$ cat config.mk
export PLATFORM = ihp-sg13g2
export DESIGN_NAME = marquee_scroller_flat
export DESIGN_NICKNAME = d
export VERILOG_FILES = /design/src/rtl/marquee_scroller_if.sv /design/src/rtl/marquee_scroller.sv /design/src/flat_wrapper.sv
export SDC_FILE = /design/constraint.sdc
export NUM_CORES = 1
export LEC_CHECK = 0
export BUFFER_PORTS_ARGS = -buffer_cell sg13g2_buf_1
export CAP_MARGIN = 30
export CORE_ASPECT_RATIO = 0.8
export CORE_MARGIN = 25
export CORE_UTILIZATION = 50
export DETAILED_ROUTE_END_ITERATION = 8
export PLACE_DENSITY = 0.73
export SYNTH_ARGS = -nofsm -noshare
export SYNTH_HDL_FRONTEND = slang
export SYNTH_SLANG_ARGS = --single-unit
$ cat constraint.sdc
create_clock -name clk -period 5.75 [get_ports clk]
set_input_delay 0.2875 -clock clk [delete_from_list [all_inputs] [get_ports clk]]
set_output_delay 0.2875 -clock clk [all_outputs]
set_load 0.02 [all_outputs]
$ cat src/rtl/marquee_scroller_if.sv
// Marquee scroller bus: message buffer writes, run control, character ROM loop and display drive.
interface marquee_scroller_if #(
    parameter int DIGITS    = 4,
    parameter int MSG_DEPTH = 32
);
    logic                           wr_en;
    logic [$clog2(MSG_DEPTH)-1:0]   wr_addr;
    logic [7:0]                     wr_data;
    logic [$clog2(MSG_DEPTH):0]     msg_len;
    logic                           start;
    logic                           pause;
    logic                           halt;
    logic [7:0]                     ascii_out;
    logic [15:0]                    seg_in;
    logic [15:0]                    seg_out;
    logic [DIGITS-1:0]              dig_n;
    logic                           wrap;
    logic                           busy;

    modport master (
        output wr_en, wr_addr, wr_data, msg_len, start, pause, halt, seg_in,
        input  ascii_out, seg_out, dig_n, wrap, busy
    );

    modport slave (
        input  wr_en, wr_addr, wr_data, msg_len, start, pause, halt, seg_in,
        output ascii_out, seg_out, dig_n, wrap, busy
    );
endinterface

$ cat src/rtl/marquee_scroller.sv
// 16-segment marquee sequencer: message buffer, digit scan, scroll window and ROM loop.
// Build macro MARQUEE_BLANK_GAP_EN: message scrolls fully off (blank gap) before wrapping.
module marquee_scroller #(
    parameter int DIGITS     = 4,
    parameter int MSG_DEPTH  = 32,
    parameter int SCAN_DIV   = 1000,
    parameter int SCROLL_DIV = 2500000
) (
    input  logic              clk,
    input  logic              rst,
    marquee_scroller_if.slave bus
);
    localparam int AW  = $clog2(MSG_DEPTH);
    localparam int PW  = $clog2(MSG_DEPTH + DIGITS) + 1;
    localparam int DW  = (DIGITS > 1) ? $clog2(DIGITS) : 1;
    localparam int SCW = $clog2(SCAN_DIV);
    localparam int SRW = (SCROLL_DIV > 1) ? $clog2(SCROLL_DIV) : 1;

    typedef enum logic [1:0] {
        ST_IDLE = 2'd0,
        ST_RUN  = 2'd1,
        ST_HOLD = 2'd2
    } state_t;

    state_t            state_r, state_s;
    logic [PW-1:0]     len_r, pos_r;
    logic [DW-1:0]     digit_r, dig1_r;
    logic [SCW-1:0]    scan_cnt_r;
    logic [SRW-1:0]    scroll_cnt_r;
    logic              v1_r, blank1_r;
    logic [7:0]        ascii_r;
    logic [15:0]       seg_r;
    logic [DIGITS-1:0] dig_n_r;
    logic              wrap_r, busy_r;
    logic [7:0]        mem [MSG_DEPTH];

    logic [PW-1:0]     len_in_s, pmax_s, sum_s, divisor_s;
    logic [AW-1:0]     addr_s;
    logic              start_ok_s, scan_tick_s, scroll_tick_s, blank_s;

    // Length latch candidate, tick decode and character address for the current scan slot
    always_comb begin
        if (bus.msg_len > (AW + 1)'(MSG_DEPTH)) begin
            len_in_s = PW'(MSG_DEPTH);
        end else begin
            len_in_s = PW'(bus.msg_len);
        end
        start_ok_s    = bus.start && (len_in_s != PW'(0));
        scan_tick_s   = (state_r != ST_IDLE) && (scan_cnt_r == SCW'(SCAN_DIV - 1));
        scroll_tick_s = (state_r == ST_RUN) && (scroll_cnt_r == SRW'(SCROLL_DIV - 1));
        sum_s         = pos_r + PW'(digit_r);
        divisor_s     = (len_r == PW'(0)) ? PW'(1) : len_r;
`ifdef MARQUEE_BLANK_GAP_EN
        pmax_s  = len_r + PW'(DIGITS - 1);
        blank_s = (sum_s >= len_r);
        addr_s  = sum_s[AW-1:0];
`else
        pmax_s  = len_r - PW'(1);
        blank_s = 1'b0;
        addr_s  = AW'(sum_s % divisor_s);
`endif
    end

    // Next-state decode; halt outranks pause, pause outranks start
    always_comb begin
        state_s = state_r;
        case (state_r)
            ST_IDLE: begin
                if (bus.halt || bus.pause) state_s = ST_IDLE;
                else if (start_ok_s)       state_s = ST_RUN;
                else                       state_s = ST_IDLE;
            end
            ST_RUN: begin
                if (bus.halt)       state_s = ST_IDLE;
                else if (bus.pause) state_s = ST_HOLD;
                else                state_s = ST_RUN;
            end
            ST_HOLD: begin
                if (bus.halt)       state_s = ST_IDLE;
                else if (bus.pause) state_s = ST_HOLD;
                else if (bus.start) state_s = ST_RUN;
                else                state_s = ST_HOLD;
            end
            default: state_s = ST_IDLE;
        endcase
    end

    // State register, dividers, scroll position and scan digit
    always_ff @(posedge clk) begin
        if (rst) begin
            state_r      <= ST_IDLE;
            len_r        <= PW'(0);
            pos_r        <= PW'(0);
            digit_r      <= DW'(0);
            scan_cnt_r   <= SCW'(0);
            scroll_cnt_r <= SRW'(0);
            wrap_r       <= 1'b0;
            busy_r       <= 1'b0;
        end else begin
            state_r <= state_s;
            busy_r  <= (state_s != ST_IDLE);
            wrap_r  <= (state_s != ST_IDLE) && scroll_tick_s && (pos_r == pmax_s);
            if (state_s == ST_IDLE || state_r == ST_IDLE) begin
                // Leaving IDLE latches the length; everything else restarts from zero
                if (state_r == ST_IDLE) len_r <= len_in_s;
                pos_r        <= PW'(0);
                digit_r      <= DW'(0);
                scan_cnt_r   <= SCW'(0);
                scroll_cnt_r <= SRW'(0);
            end else begin
                scan_cnt_r <= scan_tick_s ? SCW'(0) : scan_cnt_r + 1'b1;
                if (scan_tick_s) begin
                    digit_r <= (digit_r == DW'(DIGITS - 1)) ? DW'(0) : digit_r + 1'b1;
                end
                if (state_r == ST_RUN) begin
                    scroll_cnt_r <= scroll_tick_s ? SRW'(0) : scroll_cnt_r + 1'b1;
                end
                if (scroll_tick_s) begin
                    pos_r <= (pos_r == pmax_s) ? PW'(0) : pos_r + 1'b1;
                end
            end
        end
    end

    // Scan pipeline: fetch character on the tick, then register ROM pattern with its digit enable
    always_ff @(posedge clk) begin
        if (rst || state_s == ST_IDLE) begin
            ascii_r  <= 8'h20;
            seg_r    <= 16'hFFFF;
            dig_n_r  <= {DIGITS{1'b1}};
            v1_r     <= 1'b0;
            blank1_r <= 1'b0;
            dig1_r   <= DW'(0);
        end else begin
            v1_r <= scan_tick_s;
            if (scan_tick_s) begin
                ascii_r  <= blank_s ? 8'h20 : mem[addr_s];
                blank1_r <= blank_s;
                dig1_r   <= digit_r;
            end
            if (v1_r) begin
                seg_r   <= blank1_r ? 16'hFFFF : bus.seg_in;
                dig_n_r <= ~(DIGITS'(1'b1) << dig1_r);
            end
        end
    end

    // Message buffer; contents survive reset and halt
    always_ff @(posedge clk) begin
        if (bus.wr_en) begin
            mem[bus.wr_addr] <= bus.wr_data;
        end
    end

    assign bus.ascii_out = ascii_r;
    assign bus.seg_out   = seg_r;
    assign bus.dig_n     = dig_n_r;
    assign bus.wrap      = wrap_r;
    assign bus.busy      = busy_r;
endmodule
$ cat src/flat_wrapper.sv
// flat-port wrapper written by rule: the top's interface ports become plain ports
module marquee_scroller_flat 
#(
    parameter int DIGITS     = 4,
    parameter int MSG_DEPTH  = 32,
    parameter int SCAN_DIV   = 1000,
    parameter int SCROLL_DIV = 2500000
)
  (clk, rst, bus_wr_en, bus_wr_addr, bus_wr_data, bus_msg_len, bus_start, bus_pause, bus_halt, bus_seg_in, bus_ascii_out, bus_seg_out, bus_dig_n, bus_wrap, bus_busy);
  marquee_scroller_if #(.DIGITS(DIGITS), .MSG_DEPTH(MSG_DEPTH)) bus_i ();
  input  logic clk;
  input  logic rst;
  input wire logic [$bits(bus_i.wr_en)-1:0] bus_wr_en;
  input wire logic [$bits(bus_i.wr_addr)-1:0] bus_wr_addr;
  input wire logic [$bits(bus_i.wr_data)-1:0] bus_wr_data;
  input wire logic [$bits(bus_i.msg_len)-1:0] bus_msg_len;
  input wire logic [$bits(bus_i.start)-1:0] bus_start;
  input wire logic [$bits(bus_i.pause)-1:0] bus_pause;
  input wire logic [$bits(bus_i.halt)-1:0] bus_halt;
  input wire logic [$bits(bus_i.seg_in)-1:0] bus_seg_in;
  output wire logic [$bits(bus_i.ascii_out)-1:0] bus_ascii_out;
  output wire logic [$bits(bus_i.seg_out)-1:0] bus_seg_out;
  output wire logic [$bits(bus_i.dig_n)-1:0] bus_dig_n;
  output wire logic [$bits(bus_i.wrap)-1:0] bus_wrap;
  output wire logic [$bits(bus_i.busy)-1:0] bus_busy;
  assign bus_i.wr_en = bus_wr_en;
  assign bus_i.wr_addr = bus_wr_addr;
  assign bus_i.wr_data = bus_wr_data;
  assign bus_i.msg_len = bus_msg_len;
  assign bus_i.start = bus_start;
  assign bus_i.pause = bus_pause;
  assign bus_i.halt = bus_halt;
  assign bus_i.seg_in = bus_seg_in;
  assign bus_ascii_out = bus_i.ascii_out;
  assign bus_seg_out = bus_i.seg_out;
  assign bus_dig_n = bus_i.dig_n;
  assign bus_wrap = bus_i.wrap;
  assign bus_busy = bus_i.busy;
  marquee_scroller #(.DIGITS(DIGITS), .MSG_DEPTH(MSG_DEPTH), .SCAN_DIV(SCAN_DIV), .SCROLL_DIV(SCROLL_DIV)) u_core (.clk(clk), .rst(rst), .bus(bus_i));
endmodule
======== Word-level counts from Yosys, hierarchy flattened ========
Memory sizes are Yosys's and may differ from the RTL's. A register that Yosys moved wholly into a read port is not among the register bits.
Index checks and enable logic that the tools add are counted.
storage, ports and cells
  flip-flop bits (word level) ............. 75
  latch bits .............................. 0
  bits in writable memories ............... 256
  ROM bits ................................ 0
  input port bits ......................... 41
  output and inout bits ................... 30
  memories kept ........................... 1
memory list
  name        words  width  read ports  clocked after memory_dff  wr ports  line                    source
  u_core.mem  32     8      1           1                         1         marquee_scroller.sv:35  logic [7:0] mem [MSG_DEPTH];
operators by class
  $add $sub $neg .......................... 6
  multiply operators ...................... 0
  div/mod/pow operators ................... 1
  order comparisons ....................... 1
  equal/unequal tests ..................... 6
  shift operators ......................... 1
  muxes and demuxes ....................... 15
  bitwise logic cells ..................... 1
  reduce and logical (&&, ||, !) cells .... 17
operator list
  operator                                          count
  adder 22 x 1 -> 22 bit, second input constant     1
  == test 22 bit, second input constant             1
  2-to-1 mux 22 bit                                 1
  2-to-1 mux 2 bit                                  7
  2-to-1 mux 7 bit                                  2
  adder 10 x 1 -> 10 bit, second input constant     1
  == test 10 bit, second input constant             1
  adder 7 x 1 -> 7 bit, second input constant       1
  adder 7 x 2 -> 7 bit                              1
  == test 7 bit                                     1
  zero test 7 bit                                   1
  remainder unit 7 x 7 -> 7 bit                     1
  nonzero test 7 bit                                1
  subtractor 7 x 1 -> 7 bit, second input constant  1
  > comparator 6 bit, second input constant         1
  2-to-1 mux 6 bit                                  1
  case mux 2 bit (3 select lines)                   1
  logical AND 1 bit                                 5
  == test 2 bit, second input constant              2
  zero test 2 bit                                   2
  NOT 4 bit                                         1
  nonzero test 2 bit                                2
  left shift 1 x 2 -> 4 bit, first input constant   1
  logical OR 1 bit                                  3
  6 further kinds                                   8

======== Longest topological paths before layout ========
  word-level depth ........................ 10
  mapped depth ............................ 44
  gate-level depth less buffers ........... 26

======== Least setup slack after synthesis ========
Ideal clock, no wire load.
  path type ............................... reg-to-reg
  start point ............................. reg u_core.digit_r[0]
  end point ............................... reg u_core.ascii_r[0], in the netlist u_core.bus.ascii_out[0] (read register of u_core.mem)
  arrival time ............................ 5043 ps
  required time ........................... 5631 ps
  slack ................................... 588 ps
  stages on the path, launching flop included .. 42
  path buffers ............................ 15
  clock period less this slack ............ 5162 ps
  cell sequence ........................... dfrbpq_1 -> buf_4 -> and3_1 -> buf_4 -> a221oi_1 -> buf_1 -> nor4_2 -> mux2_2 -> buf_8 -> a21o_2 -> buf_8 -> a221oi_1 -> buf_4 -> nor2_1 -> o21ai_1 -> buf_2 -> nand4_1 -> a221oi_1 -> (+6 left out) -> a221oi_1 -> buf_8 -> mux2_1 -> or4_2 -> nor3_1 -> or4_1 -> buf_1 -> and3_1 -> nor3_2 -> a221oi_1 -> buf_2 -> nand2_2 -> buf_8 -> buf_16 -> mux4_1 -> o21ai_1 -> or4_1 -> nand3_1
between the ends
  longest elaborated chain between the ends .. 2
ends and longest elaborated chain
  what                           line                     source
  start, declared                marquee_scroller.sv:27   logic [DW-1:0] digit_r, dig1_r;
  start signal, assigned         marquee_scroller.sv:113  digit_r <= (digit_r == DW'(DIGITS - 1)) ? DW'(0) : digit_r + 1'b1;
  adder 7 x 2 -> 7 bit           marquee_scroller.sv:51   sum_s = pos_r + PW'(digit_r);
  remainder unit 7 x 7 -> 7 bit  marquee_scroller.sv:60   addr_s = AW'(sum_s % divisor_s);
  end, declared                  marquee_scroller.sv:31   logic [7:0] ascii_r;
No other way between the ends.
A chain may end at the register's enable or synchronous reset.

======== Worst setup path after layout ========
  start point ............................. reg u_core.pos_r[2]
  end point ............................... reg u_core.ascii_r[2], in the netlist u_core.bus.ascii_out[2] (read register of u_core.mem)
between the ends
  longest elaborated chain between the ends .. 2
ends and longest elaborated chain
  what                           line                     source
  start, declared                marquee_scroller.sv:26   logic [PW-1:0] len_r, pos_r;
  start signal, assigned         marquee_scroller.sv:119  pos_r <= (pos_r == pmax_s) ? PW'(0) : pos_r + 1'b1;
  adder 7 x 2 -> 7 bit           marquee_scroller.sv:51
  remainder unit 7 x 7 -> 7 bit  marquee_scroller.sv:60
No other way between the ends.

==> run summary <==
TritonCTS clock tree: built
CTS root buf: buf_16
DRC errors left: 0
Reg2Reg Depth: 34
clock power share: 0.297
max frequency: 0.182 GHz
Rows: 62
static leakage: 2080 nW
TritonCTS buffer count: 52
num ports: 71
Tcrit/Tclk final: 0.958
Tap Count: 0
clock slew at reported path FFs: 30 ps
Via density: 6.37
Routed Antenna Nets: 0
worst hold margin: 193 ps
count of input and output buffers: 70
sw frac: 0.202
vias in the first global route: 14.6k
Cells after Synth: 1,811
die area: 99,000 um2
hold wc startpoint: bus_halt
global route overflow: 0
first-pass GRT wire length: 102 mm
endpoint of the worst register-to-register path: u_core.bus.ascii_out[2]$_SDFFE_PP0P_
GR Util All Layers: 0.0878
Final min period: 5510 ps
critical path type: flop to flop
# clock sinks: 338
pwr dens: 184 nW/um2
Slew @ Worst Pin: 845 ps
CP max FO: 8
antenna violations before repair: 0
H-tree Lvls: 3
status: completed
Switch Pwr: 1.48 mW
# setup viols final: 0
Total Wirelength: 68.2 mm
initial cell density of the core: 0.506
NumNets Final: 2,273
final hold vios: 0
largest net degree at the start of global routing: 9
R2R Setup Slk: 240 ps
worst min path class: input pin to flop
startpoint types: flop
most used cell, CP: buf_1
reg2reg start: u_core.pos_r[2]$_SDFFE_PP0P_
total internal power: 5.85 mW
number of diodes: 0
worst vdd ir: 0.0122 V
DP HPWL: 51.5 mm
critical path required time: 5900 ps
max-cap violations: 0
Critical Path AT: 5660 ps
Iter 0 DRT Violations: 746
max-fanout violation count: 0
Distinct cells, synth: 40
CTS max path bufs: 3
WHS Path Cells: 2
largest area contributor in the netlist: dfrbpq_1
die width: 346 um
fraction of final layout cells sized beyond drive strength 1: 0.0555
crit end category: flop
yosys warns: 1
Via Count: 14.2k
Worst path slowest cell: mux4_1
final core occ: 0.577
hold path endpoint: u_core.state_r[1]$_SDFF_PP0_
Yosys top cell area share: 0.474
1st-pass router iterations: 4
worst skew pair latency: 280 ps
detail-routed net length per standard cell: 30.5 um
die height: 286 um
max incr delay on CP: 260 ps
Core Region: 69,100 um2
GP Congestion: 0.503
largest cells by area after synthesis: dfrbpq_1, mux2_1, mux4_1, buf_1, nor2_1
final slew viol count: 0
Area growth, synth to finish: 14.1%
sequential area share after synthesis: 0.474
Slew headroom: 0.663
hold buffer count at cts: 0
#FFs+latches synth: 338
Synth Cell Area: 34,900 um2
Comb power frac: 0.191
clk_skew: 10.0 ps
Avg Inst Size Synth: 19.3 um2
sequential share of power: 0.511
[cell families (layout without fill, tap and decap cells)]
group / count (synthesis) / after routing / synth area share
AND/OR/NAND/NOR: 586 / 586 / 0.153
multiplexers: 346 / 346 / 0.213
flip-flops: 338 / 338 / 0.474
buffers and inverters: 269 / 357 / 0.0714
AO/OA/AOI/OAI: 205 / 205 / 0.0611
XOR/XNOR: 66 / 66 / 0.0274
other: 1 / 338 / 0.000208
[sequential cells by signal, indices dropped and copies added (netlist names)]
signal	cells
u_core.mem	256
u_core.scroll_cnt_r	22
u_core.bus.seg_out	16
u_core.scan_cnt_r	10
u_core.bus.ascii_out	8
u_core.pos_r	7
u_core.len_r	6
u_core.bus.dig_n	4
u_core.dig1_r	2
u_core.digit_r	2
u_core.state_r	2
u_core.bus.busy	1
u_core.bus.wrap	1
u_core.v1_r	1
[power groups by stage]
stage / combinational, mW / clock, mW / sequential [mW]
final: 1.40 / 2.18 / 3.75
after global routing: 1.49 / 2.27 / 3.77
after CTS: 1.34 / 2.20 / 3.75
after detailed placement: 1.33 / 0 / 3.77
after global placement: 1.31 / 0 / 3.76
after floorplan: 1.14 / 0 / 3.71
[critical path, delay by kind of cell, from the launching register on]
family / cells / cell delay (ps)
AOI/OAI and AO/OA: 7 / 1100
xor gates and xnor gates: 1 / 120
buffers and inverters: 8 / 1010
DFF: 1 / 230
muxes: 5 / 1050
and+or+nand+nor: 13 / 1860
[Yosys cell counts]
library cell and instances:
tiehi 1, a221oi_1 24, buf_1 167, and4_1 16, buf_8 21, nand2_1 110, or4_2 1, nand3_1 49
a21oi_1 54, nand4_1 35, nor4_1 26, nor3_1 46, mux4_1 58, nor2_2 2, nor3_2 3, buf_4 16
xnor2_1 40, and3_1 21, a21o_1 17, nand2_2 2, nor2_1 155, o21ai_1 81, dfrbpq_1 338, and2_1 24
mux2_1 287, or2_1 11, nor2b_1 13, nand2b_1 33, buf_16 2, mux2_2 1, nor4_2 4, or3_1 8
buf_2 33, a22oi_1 21, nand3b_1 14, inv_1 30, a21oi_2 6, a21o_2 2, or4_1 13, xor2_1 26
[metal layers]
metal	share of wire	wire length (um)	global-route usage
Metal2	0.47	32100	0.192
Metal5	0.0010	68	0.000278
Metal4	0.028	1920	0.000474
Metal3	0.50	34100	0.161
[layout make-up]
| type | instances | area, um2 |
|---|---|---|
| inverter | 30 | 163 |
| tie | 338 | 2450 |
| timing repair buffer | 269 | 2120 |
| sequential | 338 | 16600 |
| clock buffer | 58 | 2630 |
| fill | 3479 | 29200 |
| multi-input combinational | 1203 | 15900 |
[worst max-delay path by stage]
| stage | from | end |
|---|---|---|
| final | u_core.pos_r[2]$_SDFFE_PP0P_ | u_core.bus.ascii_out[2]$_SDFFE_PP0P_ |
| after floorplan | u_core.digit_r[0]$_SDFFE_PP0P_ | u_core.bus.ascii_out[0]$_SDFFE_PP0P_ |
| after global routing | u_core.pos_r[2]$_SDFFE_PP0P_ | u_core.bus.ascii_out[2]$_SDFFE_PP0P_ |
| after detailed placement | u_core.pos_r[1]$_SDFFE_PP0P_ | u_core.bus.ascii_out[6]$_SDFFE_PP0P_ |
| after CTS | u_core.pos_r[0]$_SDFFE_PP0P_ | u_core.bus.ascii_out[6]$_SDFFE_PP0P_ |
| after global placement | u_core.pos_r[0]$_SDFFE_PP0P_ | u_core.bus.ascii_out[6]$_SDFFE_PP0P_ |
[per-stage QoR]
stage / instance area, um2 / TNS (ps) / total power [mW] / cells / setup WS, ps
3_5_place_dp: 36700 / -667 / 5.10 / 2122 / -257
2_1_floorplan: 37400 / 0 / 4.85 / 2148 / 588
5_1_grt: 39900 / -378 / 7.54 / 2236 / -103
4_1_cts: 39400 / 0 / 7.29 / 2185 / 5.31
3_3_place_gp: 36700 / -66.4 / 5.07 / 2122 / -66.4
6_report: 39900 / 0 / 7.33 / 2236 / 243
[placed cells by master (no fill, tap or decap), types with 46 or more instances in the layout]
cell type  Yosys  routed
mux2_1       287     286
nor2_1       155     150
nand3_1       49      49
o21ai_1       81      81
buf_1        167     239
buf_16         2      58
nor3_1        46      46
tiehi          1     338
dfrbpq_1     338     337
mux4_1        58      58
a21oi_1       54      54
nand2_1      110     108
[repair_timing]
action,CTS,global route
setup buffers,5,52
setup endpoints to repair,8,8
gates resized for setup,2,23
pin swaps,2,35
Note: power is estimated with default switching activity, not from simulation.
